--- config.mk ---
export PLATFORM = ihp-sg13g2
export DESIGN_NAME = spi_mem_burst_flat
export DESIGN_NICKNAME = d
export VERILOG_FILES = /design/src/rtl/spi_mem_burst_if.sv /design/src/rtl/spi_mem_burst.sv /design/src/flat_wrapper.sv
export SDC_FILE = /design/constraint.sdc
export NUM_CORES = 1
export LEC_CHECK = 0
export BUFFER_PORTS_ARGS = -buffer_cell sg13g2_buf_2
export CORE_UTILIZATION = 61
export CTS_BUF_LIST = sg13g2_buf_8
export DETAILED_ROUTE_END_ITERATION = 10
export GPL_ROUTABILITY_DRIVEN = 0
export GPL_TIMING_DRIVEN = 0
export PLACE_DENSITY = 0.87
export SYNTH_ARGS = -nofsm -noshare
export SYNTH_HDL_FRONTEND = slang
export SYNTH_SLANG_ARGS = --single-unit
export TNS_END_PERCENT = 30
--- constraint.sdc ---
create_clock -name clk -period 3.7 [get_ports clk]
set_input_delay 0.555 -clock clk [delete_from_list [all_inputs] [get_ports clk]]
set_output_delay 0.555 -clock clk [all_outputs]
set_load 0.1 [all_outputs]
--- src/rtl/spi_mem_burst_if.sv ---
// Bus bundle for spi_mem_burst: burst control, beat strobes and read/status returns.
// master drives the burst requests; slave is the memory side.
interface spi_mem_burst_if #(
    parameter int DATA_W = 8,
    parameter int ADDR_W = 4
);
    logic              start;
    logic              stop;
    logic [ADDR_W-1:0] addr_in;
    logic              write;
    logic              read;
    logic              wp;
    logic [DATA_W-1:0] data_in;
    logic [DATA_W-1:0] data_out;
    logic              rd_valid;
    logic              busy;
    logic [ADDR_W:0]   beat_cnt;
    logic              err;
    logic              par_err;

    modport master (
        output start, stop, addr_in, write, read, wp, data_in,
        input  data_out, rd_valid, busy, beat_cnt, err, par_err
    );

    modport slave (
        input  start, stop, addr_in, write, read, wp, data_in,
        output data_out, rd_valid, busy, beat_cnt, err, par_err
    );
endinterface

--- src/rtl/spi_mem_burst.sv ---
// Burst-addressed register memory with an auto-incrementing, wrapping pointer.
// Define SPI_MEM_PARITY_EN to store an even-parity bit per word and flag mismatches on read.
module spi_mem_burst #(
    parameter int DATA_W = 8,
    parameter int ADDR_W = 4
) (
    input logic            clk,
    input logic            rst,
    spi_mem_burst_if.slave bus
);
    localparam int DEPTH = 2 ** ADDR_W;
`ifdef SPI_MEM_PARITY_EN
    localparam int MEM_W = DATA_W + 1;
`else
    localparam int MEM_W = DATA_W;
`endif

    typedef enum logic {IDLE, ACTIVE} state_t;

    state_t                       state_q, state_d;
    logic [DEPTH-1:0][MEM_W-1:0]  mem_q, mem_d;
    logic [ADDR_W-1:0]            ptr_q, ptr_d;
    logic [DATA_W-1:0]            data_out_q, data_out_d;
    logic [ADDR_W:0]              beat_cnt_q, beat_cnt_d;
    logic                         rd_valid_q, rd_valid_d;
    logic                         busy_q, busy_d;
    logic                         err_q, err_d;

    logic                         access, beat;
    logic [ADDR_W-1:0]            beat_addr;
    logic [MEM_W-1:0]             rd_word;

    always_comb begin
        access    = bus.read | bus.write;
        beat      = access & (bus.start | (state_q == ACTIVE));
        beat_addr = bus.start ? bus.addr_in : ptr_q;
        rd_word   = mem_q[beat_addr];

        state_d = state_q;
        if (bus.start)
            state_d = ACTIVE;
        else if (state_q == ACTIVE && bus.stop)
            state_d = IDLE;
        busy_d = (state_d == ACTIVE);

        ptr_d = ptr_q;
        if (beat)
            ptr_d = beat_addr + ADDR_W'(1);
        else if (bus.start)
            ptr_d = bus.addr_in;

        // A start cycle may itself be the first beat of the new burst.
        beat_cnt_d = beat_cnt_q;
        if (bus.start)
            beat_cnt_d = (ADDR_W+1)'(beat);
        else if (beat && beat_cnt_q != (ADDR_W+1)'(DEPTH))
            beat_cnt_d = beat_cnt_q + (ADDR_W+1)'(1);

        rd_valid_d = beat & bus.read;
        data_out_d = rd_valid_d ? rd_word[DATA_W-1:0] : data_out_q;

        // Idle access without start, or a protected write beat.
        err_d = (access & ~beat) | (beat & bus.write & bus.wp);

        mem_d = mem_q;
        if (beat && bus.write && !bus.wp)
`ifdef SPI_MEM_PARITY_EN
            mem_d[beat_addr] = {^bus.data_in, bus.data_in};
`else
            mem_d[beat_addr] = bus.data_in;
`endif
    end

    always_ff @(posedge clk or posedge rst) begin
        if (rst) begin
            state_q    <= IDLE;
            mem_q      <= '0;
            ptr_q      <= '0;
            data_out_q <= '0;
            beat_cnt_q <= '0;
            rd_valid_q <= 1'b0;
            busy_q     <= 1'b0;
            err_q      <= 1'b0;
        end else begin
            state_q    <= state_d;
            mem_q      <= mem_d;
            ptr_q      <= ptr_d;
            data_out_q <= data_out_d;
            beat_cnt_q <= beat_cnt_d;
            rd_valid_q <= rd_valid_d;
            busy_q     <= busy_d;
            err_q      <= err_d;
        end
    end

`ifdef SPI_MEM_PARITY_EN
    logic par_err_q, par_err_d;

    // Stored word includes its parity bit, so a clean word XORs to zero.
    always_comb par_err_d = rd_valid_d & (^rd_word);

    always_ff @(posedge clk or posedge rst) begin
        if (rst) par_err_q <= 1'b0;
        else     par_err_q <= par_err_d;
    end
    assign bus.par_err = par_err_q;
`else
    assign bus.par_err = 1'b0;
`endif

    assign bus.data_out = data_out_q;
    assign bus.rd_valid = rd_valid_q;
    assign bus.busy     = busy_q;
    assign bus.beat_cnt = beat_cnt_q;
    assign bus.err      = err_q;
endmodule

--- src/flat_wrapper.sv ---
// flat-port wrapper written by rule: the top's interface ports become plain ports
module spi_mem_burst_flat 
#(
    parameter int DATA_W = 8,
    parameter int ADDR_W = 4
)
  (clk, rst, bus_start, bus_stop, bus_addr_in, bus_write, bus_read, bus_wp, bus_data_in, bus_data_out, bus_rd_valid, bus_busy, bus_beat_cnt, bus_err, bus_par_err);
  spi_mem_burst_if #(.DATA_W(DATA_W), .ADDR_W(ADDR_W)) bus_i ();
  input logic clk;
  input logic rst;
  input wire logic [$bits(bus_i.start)-1:0] bus_start;
  input wire logic [$bits(bus_i.stop)-1:0] bus_stop;
  input wire logic [$bits(bus_i.addr_in)-1:0] bus_addr_in;
  input wire logic [$bits(bus_i.write)-1:0] bus_write;
  input wire logic [$bits(bus_i.read)-1:0] bus_read;
  input wire logic [$bits(bus_i.wp)-1:0] bus_wp;
  input wire logic [$bits(bus_i.data_in)-1:0] bus_data_in;
  output wire logic [$bits(bus_i.data_out)-1:0] bus_data_out;
  output wire logic [$bits(bus_i.rd_valid)-1:0] bus_rd_valid;
  output wire logic [$bits(bus_i.busy)-1:0] bus_busy;
  output wire logic [$bits(bus_i.beat_cnt)-1:0] bus_beat_cnt;
  output wire logic [$bits(bus_i.err)-1:0] bus_err;
  output wire logic [$bits(bus_i.par_err)-1:0] bus_par_err;
  assign bus_i.start = bus_start;
  assign bus_i.stop = bus_stop;
  assign bus_i.addr_in = bus_addr_in;
  assign bus_i.write = bus_write;
  assign bus_i.read = bus_read;
  assign bus_i.wp = bus_wp;
  assign bus_i.data_in = bus_data_in;
  assign bus_data_out = bus_i.data_out;
  assign bus_rd_valid = bus_i.rd_valid;
  assign bus_busy = bus_i.busy;
  assign bus_beat_cnt = bus_i.beat_cnt;
  assign bus_err = bus_i.err;
  assign bus_par_err = bus_i.par_err;
  spi_mem_burst #(.DATA_W(DATA_W), .ADDR_W(ADDR_W)) u_core (.clk(clk), .rst(rst), .bus(bus_i));
endmodule
==> impl_summary.md, run 1 <==
Run status
The run finished, with violations left. The final reports fail on max-fanout violations.

Global routing
The largest net degree at the start of global routing is 17. For this run the aggregate overflow at the end of global routing stands at 0. The number of antenna violations at the first check in global routing is 0.

Across every metal layer, demand over resource in global routing totals 11.5%. The number of global-route vias before repair is 5231. The global-route wire length before repair is 40200 um.

Route
The total routed wirelength is 26400 um. The residual antenna-violating net count after detailed routing is 0. The per-cell routed wire length is 38.2 um. The first TritonRoute pass finished after 4 iterations.

After detailed routing, the number of vias per cell comes to 7.51. The routed via count is 5182. In the routed design, unresolved DRC markers number 0. The violation count after the first detailed-routing iteration is 473.

Clocking
Post-CTS timing repair inserted 0 buffers for setup. TritonCTS built the clock tree. At the later pin of the worst-skew pair, clock insertion delay measures 300 ps.

Counting along the longest clock path gives a buffer depth of 3. The H-tree was split into 5 levels. The post-cts resize count is 0. After clock tree synthesis, the clock-pin slew on the worst setup and hold paths is 20 ps. The root buffer cell is sg13g2_buf_8. The clock sink count is around 150. Buffers inserted during clock tree synthesis total 49. The quantity of hold-fixing buffers added after cts is 0.

Floorplanning
The die span in x is about 180 um. The number of tap instances is 0. The total core area is 19900 um2.

Pin placement for this block handled 36 I/O pins. Row generation in the floorplan step produced 37 rows. The initial core utilization is 62.6%. The die is 178 um tall. The full die area is roughly 32000 um2.

STA
The number of max-slew violations in the final report is 0. The worst setup margin is between 1500 and 2000 ps. The slew of the pin with the lowest slew margin is 351 ps. In the finished design, the share of the clock period the worst path needs comes to 54.1%. The worst slew slack as a fraction of its limit is 86.0%. The routed design could run at a clock period as short as between 2000 and 2500 ps. The number of failing setup endpoints in the final timing report is 0. Clock skew on the completed layout was measured at 7.08 ps.

The total count of hold-check failures in the final report is 0. Setup repair after global routing left no endpoint under its margin. The number of max-fanout violations in the final report is 1. The highest clock rate is 500 MHz.

Critical path
The endpoint kind of the worst setup timing path is a register. The path type of the worst setup path is input port to register. Of all nets on the critical path, the largest fanout is 8. The highest cell delay on the worst timing path is 240 ps.

Counting stages on the worst path, the most repeated cell is sg13g2_buf_8. At the worst endpoint, the required time is 3860 ps. Walking the worst path, the cells encountered are buf_8 > nand2b_2 > o21ai_1 > buf_8 > buf_1 > buf_8 > buf_1 > a22oi_1 > a21oi_1 > nor4_1 > o21ai_1. The number of buffers and inverters on the critical path is 5. The top cell family by delay on the critical path is buffers and inverters. The cell with the largest stage delay on the worst path is sg13g2_buf_1.

Data arrives at the worst endpoint at approximately 2200 ps. The startpoint type of the worst setup path is an input port.

Cells and area
0 antenna diodes ended up in the layout. The combined area of the multi-input logic cells is ~4400 um2. Registers take roughly 7300 um2. For this run, the number of standard cells in the final layout without fillers is 690.

Relative to the synthesized area, the layout overhead comes to 14.8%. The final net count is 699. Cells with a size suffix above 1 make up between 10% and 20% of the layout. The layout has 777 filler cells.

Synthesis
Yosys instantiated no cell more often than sg13g2_dfrbpq_1. Dividing the synthesized area by the synthesized cell count gives 22.7 um2. Of all cell types, the one taking the most synthesized area is sg13g2_dfrbpq_1. The flop and latch count out of synthesis is around 150.

The area of the mapped netlist is 12500 um2. The total nets after synthesis is around 570. Ranked by instance count, the synthesized netlist is headed by sg13g2_dfrbpq_1, sg13g2_mux2_1, sg13g2_a22oi_1, sg13g2_a21oi_1, sg13g2_buf_4. After synthesis, the cell types taking the most area are sg13g2_dfrbpq_1, sg13g2_mux2_1, sg13g2_a22oi_1. The number of unique standard cell types used by synthesis is 28. The cell count after synthesis came out at 549. Sequential cells were found to cover 58.1% of the synthesized design area.

For this run, the number of Yosys warnings is 1. In the synthesized netlist the dominant register cell turns out to be sg13g2_dfrbpq_1. The top-area cell type share of the netlist area is 58.1%.

Power and ir drop
After layout, the design draws a total of between 5 and 6 mW. Summed over all cells, the static leakage comes to approximately 480 nW. The cell area power density is 372 nW/um2. The peak supply drop is slightly below 4000 uV.

Min path
The tightest min-delay check is of the register to register type.

Place
The count of port buffers added during placement is 25. Before CTS, the worst setup slack after placement is 1460 ps. Summed over all nets, the half-perimeter wirelength after detailed placement is 18800 um.

Including well taps, the total number of placed cells is approximately 630.

Job
Across the run, the number of max-cap violations was 0.
cells by family after synthesis:
kind of cell              share of synthesized area, %
AOI/OAI and AO/OA                                 9.80
xor gates and xnor gates                          1.16
buffers and inverters                             6.52
DFF                                               58.1
muxes                                             18.6
other                                           0.0582
and+or+nand+nor                                   5.73
area by class of cell:
class | instances | area share [%]
sequential | 148 | 50.6
clock inverter | 12 | 0.456
buffer | 58 | 5.36
multi-input combinational | 334 | 30.8
tie | 1 | 0.0507
inverter | 8 | 0.317
clock buffer | 49 | 8.07
timing repair buffer | 80 | 4.37
cells in the final DEF (no fill, tap or decap), types with 5 or more instances in the layout:
cell type,count
sg13g2_buf_4,27
sg13g2_buf_8,58
sg13g2_nor4_1,9
sg13g2_nor2_1,12
sg13g2_nand2b_2,8
sg13g2_inv_1,19
sg13g2_nand2_1,19
sg13g2_a22oi_1,68
sg13g2_xnor2_1,7
sg13g2_a21oi_1,34
sg13g2_buf_2,27
sg13g2_dfrbpq_1,148
sg13g2_mux2_1,128
sg13g2_o21ai_1,18
sg13g2_nand2b_1,7
sg13g2_nand3_1,5
sg13g2_buf_1,75
state kept, by name, summed over array words and instances, names as in the netlist:
name / flops
u_core.bus.beat_cnt: 5
u_core.bus.data_out: 8
u_core.bus.err: 1
u_core.bus.rd_valid: 1
u_core.mem_q: 128
u_core.ptr_q: 4
u_core.state_q: 1
per-stage QoR:
| step | instance area, um2 | setup TNS, ps | hold slack [ps] | utilization, % |
|---|---|---|---|---|
| final | 14300 | 0 | 281 | 71.8 |
| after global routing | 14300 | 0 | 293 | 71.8 |
| after CTS | 14300 | 0 | 283 | 71.8 |
| after detailed placement | 13100 | 0 | 275 | 65.7 |
| after global placement | 12700 | -47930 | 270 | 63.7 |
| after floorplan | 12500 | 0 | 300 | - |
tightest hold or removal path: stages (launching register included):
cell and delay [ps]:
sg13g2_dfrbpq_1 170, sg13g2_nand2_1 40, sg13g2_o21ai_1 40
metal layers:
metal	vias to the layer above	GRT usage [%]	wire length, um	share of wire, %
Metal1	2383	-	-	-
Metal2	2529	28.7	12600	48
Metal3	261	17.6	11800	45
Metal4	9	0.757	1820	6.9
Metal5	-	0	70	0.27
power by group:
| group | internal [mW] | total (mW) | switching (mW) |
|---|---|---|---|
| clock network | 0.977 | 1.49 | 0.517 |
| registers | 2.86 | 3.05 | 0.189 |
| logic | 0.360 | 0.787 | 0.426 |
| total | 4.20 | 5.33 | 1.13 |
path summary, 6_finish.rpt:
check | start | endpoint | slack (ps) | cells past startpoint
max | bus_start | u_core.bus.data_out[0] | 1700 | 11
min | u_core.bus.data_out[3] | u_core.bus.data_out[3] | 280 | 2
max reg2reg | u_core.ptr_q[1] | u_core.bus.data_out[0] | 1840 | 10
min reg2reg | u_core.bus.data_out[3] | u_core.bus.data_out[3] | 280 | 2
max in group asynchronous | rst | u_core.mem_q[73] | 2270 | 6
min in group asynchronous | rst | u_core.mem_q[79] | 770 | 3
Power figures use the tool's default switching activity.
==> run 2: changes to the inputs <==
- CORE_UTILIZATION: 61 -> 55
- PLACE_DENSITY: 0.87 -> 0.83
- clock period: 3.7 -> 1.74 ns (I/O delays scaled with it)
==> run 2 against run 1 <==
  * The flow still finishes with violations (max-fanout violations)
  * Clock skew up 15 ps
  * Register-to-register slack worse by 1700 ps
  * Non-clock buffer count down 1
  * Die area up 8.7%
  * Sequential cell count unchanged
  * Via count down 0.21%
  * Largest cell class unchanged
  * Largest power group unchanged
==> impl_summary.md, run 2 (same netlist as run 1, synthesis figures left out) <==
Critical path
The required time of the critical path is 1910 ps (was 3860 ps). The maximum fanout along the worst path was 8 (unchanged). The highest cell delay on the worst timing path was 310 ps (was 240 ps).

The path type of the worst setup path is register to register (was input port to register). Cell-by-cell trace of the critical path: inv_1 > o21ai_1 > buf_8 > buf_2 > buf_4 > buf_2 > a22oi_1 > a21oi_1 > nor4_1 > o21ai_1 (was buf_8 > nand2b_2 > o21ai_1 > buf_8 > buf_1 > buf_8 > buf_1 > a22oi_1 > a21oi_1 > nor4_1 > o21ai_1). The endpoint kind of the worst setup timing path is a register (unchanged). The arrival time of the worst setup path is 1820 ps (was 2160 ps).

The number of buffers and inverters on the critical path was 5 (unchanged). The cell with the largest stage delay on the worst path is sg13g2_nor4_1 (was sg13g2_buf_1). The startpoint type of the worst setup path is a register (was input port). The top cell family by delay on the critical path is buffers and inverters (unchanged).

Place
The standard cell area after detailed placement was 13100 um2 (about the same). The count of port buffers added during placement is 25 (unchanged). The half-perimeter wire length of the detailed placement result is 19200 um (was 18800 um).

The count of placed standard cells including taps is 628 (was 629).

Cells and area
The share of final-layout standard cells stronger than drive strength 1 is 18.9% (was 18.4%). The most common cell after layout, fill and taps aside is sg13g2_dfrbpq_1 (unchanged). The antenna diode count is 0 (unchanged). Commonest cells after routing, fill and taps aside: sg13g2_dfrbpq_1, sg13g2_mux2_1, sg13g2_buf_1 (unchanged). The final net count is 698 (was 699). The signed area change from the synthesized netlist to the final layout was 14.8% (about the same).

The post-layout instance area is 14300 um2 (about the same). The count of placed standard cells in the final layout, fillers left out is 689 (was 690). The register bank with the most flops is u_core.mem_q (unchanged). The flip-flop count of the largest register after layout is 128 (unchanged).

Clocking
The CTS buffer count is 49 (unchanged). The CTS clock-pin slew for the worst setup and hold paths is 30 ps (was 20 ps). The buffer levels on the longest clock path was 3 (unchanged).

The post-CTS setup repair buffer count is 0 (unchanged). The root buffer cell was sg13g2_buf_8 (unchanged). The clock sink count is 148 (unchanged). The clock tree from TritonCTS was done (unchanged). The H-tree depth is 5 (unchanged).

The insertion delay to the later sink of the worst-skew pair is 310 ps (was 300 ps).

Route
The number of remaining DRC errors is 0 (unchanged). The total routed wirelength is 26600 um (was 26400 um). The violation count after the first detailed-routing iteration is 386 (was 473). The residual antenna-violating net count after detailed routing is 0 (unchanged).

The routed via count was 5171 (was 5182). The per-cell routed wire length is 38.6 um (was 38.2 um). The length of the first detailed-routing pass in iterations was 4 (unchanged). The per-cell via count in the routed design is 7.51 (about the same).

Global routing
The global-route wire length before repair is 40500 um (was 40200 um). The number of antenna violations at the first check in global routing came to 0 (unchanged). The aggregate global routing overflow is 0 (unchanged). The combined global-route utilization of all metal layers came to 10.7% (was 11.5%).

The number of global-route vias before repair is 5311 (was 5231). The largest net degree at the start of global routing is 17 (unchanged).

STA
The worst clock skew was 22.3 ps (was 7.08 ps). The post-route fraction of the period consumed by the critical path is 94.7%. RSZ-0062 raised after global routing: no (unchanged). The worst slew slack as a fraction of its limit came to 86.3% (was 86.0%). The number of max-slew violations in the final report is 0 (unchanged). The highest clock rate is 607 MHz.

The clock period could shrink to around 1600 ps. The number of max-fanout violations in the final report is 1 (unchanged). The number of failing setup endpoints in the final timing report is 0 (unchanged).

The slew of the pin with the lowest slew margin was 343 ps (was 351 ps). The total count of hold-check failures in the final report is 0 (unchanged).

Power and ir drop
The peak supply drop is 6900 uV (was 3930 uV). The leakage dissipation was 611 nW (was 476 nW). The proportion of power drawn by combinational gates was 14.7% (about the same). The design internal power was 8.94 mW (was 4.20 mW). The sequential power share is 57.2% (about the same). The cell area power density is 791 nW/um2 (was 372 nW/um2).

The switching power total came to 2.40 mW (was 1.13 mW). The proportion of total power due to net switching was 21.2% (about the same). The share of total power in the clock network is 28.1% (was 28.0%).

Min path
The type of the worst min-delay path was input port to register (was register to register).

Floorplanning
The initial core utilization came to 56.3% (was 62.6%). The standard-cell row count is 39 (was 37). The full die area was 34500 um2 (was 31700 um2).

The total core area is 22100 um2 (was 19900 um2). The die span in x came to 186 um (was 178 um). The number of tap instances is 0 (unchanged). The vertical die dimension is 186 um (was 178 um).

The number of top-level pins is 36 (unchanged).

Run status
Violated checks: max-fanout violations (unchanged). Outcome: finished, violations left (unchanged).

Job
The max capacitance violation total is 0 (unchanged).
==> run 2: cell types whose count changed in the layout (fill, tap and decap cells not counted) <==
cell | previous run | this run
sg13g2_buf_1 | 75 | 72
sg13g2_inv_1 | 19 | 18
sg13g2_inv_4 | 0 | 1
sg13g2_buf_2 | 27 | 29
==> run 2: worst paths after layout <==
kind                                             start  slack (ps)  cells after the start                      to
min in group asynchronous                          rst         520                      4        u_core.mem_q[47]
worst max-delay path                   u_core.ptr_q[1]          90                     10  u_core.bus.data_out[0]
worst max register to register         u_core.ptr_q[1]          90                     10  u_core.bus.data_out[0]
max in group asynchronous                          rst         610                      6         u_core.ptr_q[2]
worst min-delay path                          bus_stop         100                      2          u_core.state_q
worst min register to register  u_core.bus.data_out[0]         280                      2  u_core.bus.data_out[0]
==> run 2: cell type report <==
| cell class | instances | area [um2] |
|---|---|---|
| tie cells | 1 | 7.26 |
| inverters | 8 | 50.8 |
| clock buffers | 49 | 1160 |
| fillers | 979 | 7820 |
| plain buffers | 58 | 767 |
| multi-input cells | 334 | 4410 |
| clock inverters | 12 | 65.3 |
| flip-flops and latches | 148 | 7250 |
| repair buffers | 79 | 622 |
==> run 2: metal layers <==
layer   track usage (%)  routed length, um  up-vias
Metal1                -                  -     2371
Metal2             26.3              13300     2537
Metal3             17.0              11900      261
Metal4            0.378               1400        2
Metal5                0                  5        -
==> run 2: power by group through the flow <==
stage / logic [mW] / clock network [mW] / registers, mW
3_3_place_gp: 1.52 / 0 / 6.46
4_1_cts: 1.65 / 3.17 / 6.48
3_5_place_dp: 1.63 / 0 / 6.50
6_report: 1.66 / 3.19 / 6.49
2_1_floorplan: 0.972 / 0 / 6.65
5_1_grt: 1.77 / 3.33 / 6.56
==> run 2: stage by stage <==
step / hold WS [ps] / utilization, % / setup slack, ps / TNS [ps] / power, mW
finish: 104 / 64.7 / 91.7 / 0 / 11.3
global route: 104 / 64.7 / 32.4 / 0 / 11.7
CTS: 92.9 / 64.7 / 28.9 / 0 / 11.3
detailed placement: 277 / 59.2 / -211 / -1230 / 8.14
global placement: 272 / 57.4 / 257 / 0 / 7.98
floorplan: 300 / - / 425 / 0 / 7.62
==> run 2: timing repair <==
action,in CTS,in global routing
setup endpoints to repair,6,5
hold buffers,0,0
gates resized for setup,1,1
==> run 3: changes to the inputs <==
- CORE_UTILIZATION: 55 -> 61
- PLACE_DENSITY: 0.83 -> 0.87
- clock period: 1.74 -> 1.85 ns (I/O delays scaled with it)
==> run 3 against run 2 <==
  * The flow still finishes with violations (max-fanout violations)
  * Critical endpoint is now u_core.bus.data_out[2]
  * Global-route usage up 0.73 points
  * Largest cell class unchanged
  * Routed wire length down 2.0%
  * Setup slack better by 36 ps
  * Final cell count unchanged
  * Non-clock buffer count unchanged
  * Sequential power down 5.9%
  * Clock skew down 11 ps
  * Maximum frequency down 4.3%
  * Critical path depth unchanged
  * Highest routed layer unchanged
  * First-iteration DRC count up 1.8%
==> impl_summary.md, run 3 (same netlist as run 1, synthesis figures left out) <==
STA
RSZ-0062 raised after global routing: no (unchanged). The total count of hold-check failures in the final report is 0 (unchanged). The post-route fraction of the period consumed by the critical path is 93.1% (was 94.7%). The worst clock skew came to 11.2 ps (was 22.3 ps). The setup TNS is 0 ps (unchanged).

The final-layout worst hold slack is 118 ps (was 104 ps). The number of max-slew violations in the final report is 0 (unchanged). The number of failing setup endpoints in the final timing report is 0 (unchanged). The highest clock rate came to 581 MHz (was 607 MHz).

The time the worst path needs with I/O delays and setup is 1720 ps (was 1650 ps). The number of max-fanout violations in the final report is 1 (unchanged). The slew of the pin with the lowest slew margin came to 364 ps (was 343 ps). The worst slew slack as a fraction of its limit is 85.5% (was 86.3%).

Cells and area
The flip-flop count of the largest register after layout was 128 (unchanged). The post-layout instance area is 14300 um2 (about the same). The antenna diode count is 0 (unchanged). The share of final-layout standard cells stronger than drive strength 1 is 18.9% (unchanged). The final net count was 698 (unchanged). The signed area change from the synthesized netlist to the final layout is 14.8% (about the same). The most common cell after layout, fill and taps aside is sg13g2_dfrbpq_1 (unchanged).

The post-route core utilization is 71.8% (was 64.7%). The layout filler cell count is 796 (was 979). The register bank with the most flops is u_core.mem_q (unchanged). Commonest cells after routing, fill and taps aside: sg13g2_dfrbpq_1, sg13g2_mux2_1, sg13g2_buf_1 (unchanged).

Global routing
The largest net degree at the start of global routing is 17 (unchanged). The global-route wire length before repair came to 39800 um (was 40500 um). The global routing's busiest layer was Metal2 (unchanged). The global-route track usage on Metal2 is 28.3% (was 26.3%). The Metal3 track utilization from global routing was 17.5% (was 17.0%). The global routing usage on Metal4 is 1.14% (was 0.378%). The aggregate global routing overflow is 0 (unchanged). The combined global-route utilization of all metal layers is 11.4% (was 10.7%). The number of global-route vias before repair came to 5277 (was 5311). The number of antenna violations at the first check in global routing came to 0 (unchanged).

Critical path
The reg-to-reg endpoint is u_core.bus.data_out[2] (was u_core.bus.data_out[0]). The path type of the worst setup path is register to register (unchanged). The arrival time of the worst setup path is 1890 ps (was 1820 ps).

The flop-to-flop setup slack was 130 ps (was 90 ps). The required time of the critical path came to 2010 ps (was 1910 ps). The maximum fanout along the worst path is 8 (unchanged).

The depth of the worst register-to-register path came to 10 (unchanged). The endpoint kind of the worst setup timing path was a register (unchanged). The startpoint of the most critical register-to-register path is u_core.ptr_q[1] (unchanged). The startpoint type of the worst setup path is a register (unchanged).

Clocking
The buffer levels on the longest clock path is 3 (unchanged). The insertion delay to the later sink of the worst-skew pair was 310 ps (about the same). The post-CTS setup repair buffer count is 0 (unchanged). The root buffer cell is sg13g2_buf_8 (unchanged).

The clock sink count is 148 (unchanged). The quantity of hold-fixing buffers added after cts is 0 (unchanged). The CTS clock-pin slew for the worst setup and hold paths is 30 ps (about the same). The CTS buffer count is 49 (unchanged).

The H-tree depth is 5 (unchanged). The clock tree from TritonCTS is done (unchanged).

Route
The routed via count is 5128 (was 5171). The residual antenna-violating net count after detailed routing is 0 (unchanged). The total routed wirelength was 26100 um (was 26600 um). The length of the first detailed-routing pass in iterations was 5 (was 4).

The number of remaining DRC errors is 0 (unchanged). The per-cell routed wire length is 37.8 um (was 38.6 um). The per-cell via count in the routed design is 7.44 (was 7.51). The violation count after the first detailed-routing iteration is 393 (was 386).

Min path
The type of the worst min-delay path was input port to register (unchanged). The worst hold path cell count was 2 (unchanged). The origin of the worst min-delay path was bus_stop (unchanged). The endpoint with the worst hold slack is u_core.state_q (unchanged).

Floorplanning
The number of top-level pins is 36 (unchanged). The total core area is 19900 um2 (was 22100 um2). The initial core utilization is 62.6% (was 56.3%).

The vertical die dimension is 178 um (was 186 um). The number of tap instances is 0 (unchanged). The full die area is 31700 um2 (was 34500 um2). The standard-cell row count was 37 (was 39). The die span in x is 178 um (was 186 um).

Power and ir drop
The sum of internal, switching and leakage power was 10.7 mW (was 11.3 mW). The cell area power density is 745 nW/um2 (was 791 nW/um2). The leakage dissipation is 472 nW (was 611 nW). The peak supply drop is 6650 uV (was 6900 uV).

Job
The max capacitance violation total is 0 (unchanged).

Place
The half-perimeter wire length of the detailed placement result is 18800 um (was 19200 um). The standard cell area after detailed placement is 13100 um2 (about the same). The count of port buffers added during placement is 25 (unchanged).

Run status
Violated checks: max-fanout violations (unchanged). Outcome: finished, violations left (unchanged).
run 3: cell types whose count changed in the layout (fill, tap and decap cells not counted):
cell | previous run | this run
sg13g2_inv_4 | 1 | 0
sg13g2_inv_2 | 1 | 2
run 3: cell type report:
type	count	area, um2	share of cell area [%]
buffer	58	767	5.36
clock buffer	49	1160	8.07
clock inverter	12	65.3	0.456
inverter	8	47.2	0.329
multi-input combinational	334	4410	30.8
sequential	148	7250	50.6
tie	1	7.26	0.0507
timing repair buffer	79	622	4.35
run 3: how the worst max path moves through the flow:
stage / slack, ps / end / cells after the start / from
floorplan: 80 / u_core.bus.beat_cnt[0] / 1 / rst
global placement: -370 / u_core.bus.beat_cnt[3] / 2 / rst
detailed placement: -70 / u_core.bus.data_out[3] / 11 / bus_start
CTS: 30 / u_core.bus.data_out[2] / 10 / u_core.ptr_q[1]
global route: 40 / u_core.bus.data_out[2] / 10 / u_core.ptr_q[1]
finish: 130 / u_core.bus.data_out[2] / 10 / u_core.ptr_q[1]
run 3: what timing repair did:
item | in CTS | in global routing
endpoints found under the setup margin | 0 | 6
hold endpoints to repair | 0 | 0
resized for setup | 0 | 2
run 3: stage by stage:
stage / cells / setup slack [ps]
2_1_floorplan: 549 / 77.1
3_3_place_gp: 574 / -369
3_5_place_dp: 628 / -72.8
4_1_cts: 689 / 26.7
5_1_grt: 689 / 41.6
6_report: 689 / 128
run 3: where the power goes:
part           internal (mW)  total (mW)  switching, mW
clock                   1.95        2.99           1.04
sequential              5.73        6.11          0.383
combinational          0.721        1.57          0.852
run 3: metal layers:
metal   up-vias  share of wire, %  wire, um
Metal1     2382                 -         -
Metal2     2493                48     12500
Metal3      249                44     11600
Metal4        4               7.7      2000
Metal5        -              0.12        32
run 3: critical path, stage by stage (launching register included):
cell	delay [ps]
sg13g2_dfrbpq_1	210
sg13g2_inv_1	70
sg13g2_o21ai_1	100
sg13g2_buf_8	100
sg13g2_buf_2	130
sg13g2_buf_4	110
sg13g2_buf_2	150
sg13g2_a22oi_1	130
sg13g2_a21oi_1	140
sg13g2_nor4_1	350
sg13g2_o21ai_1	110
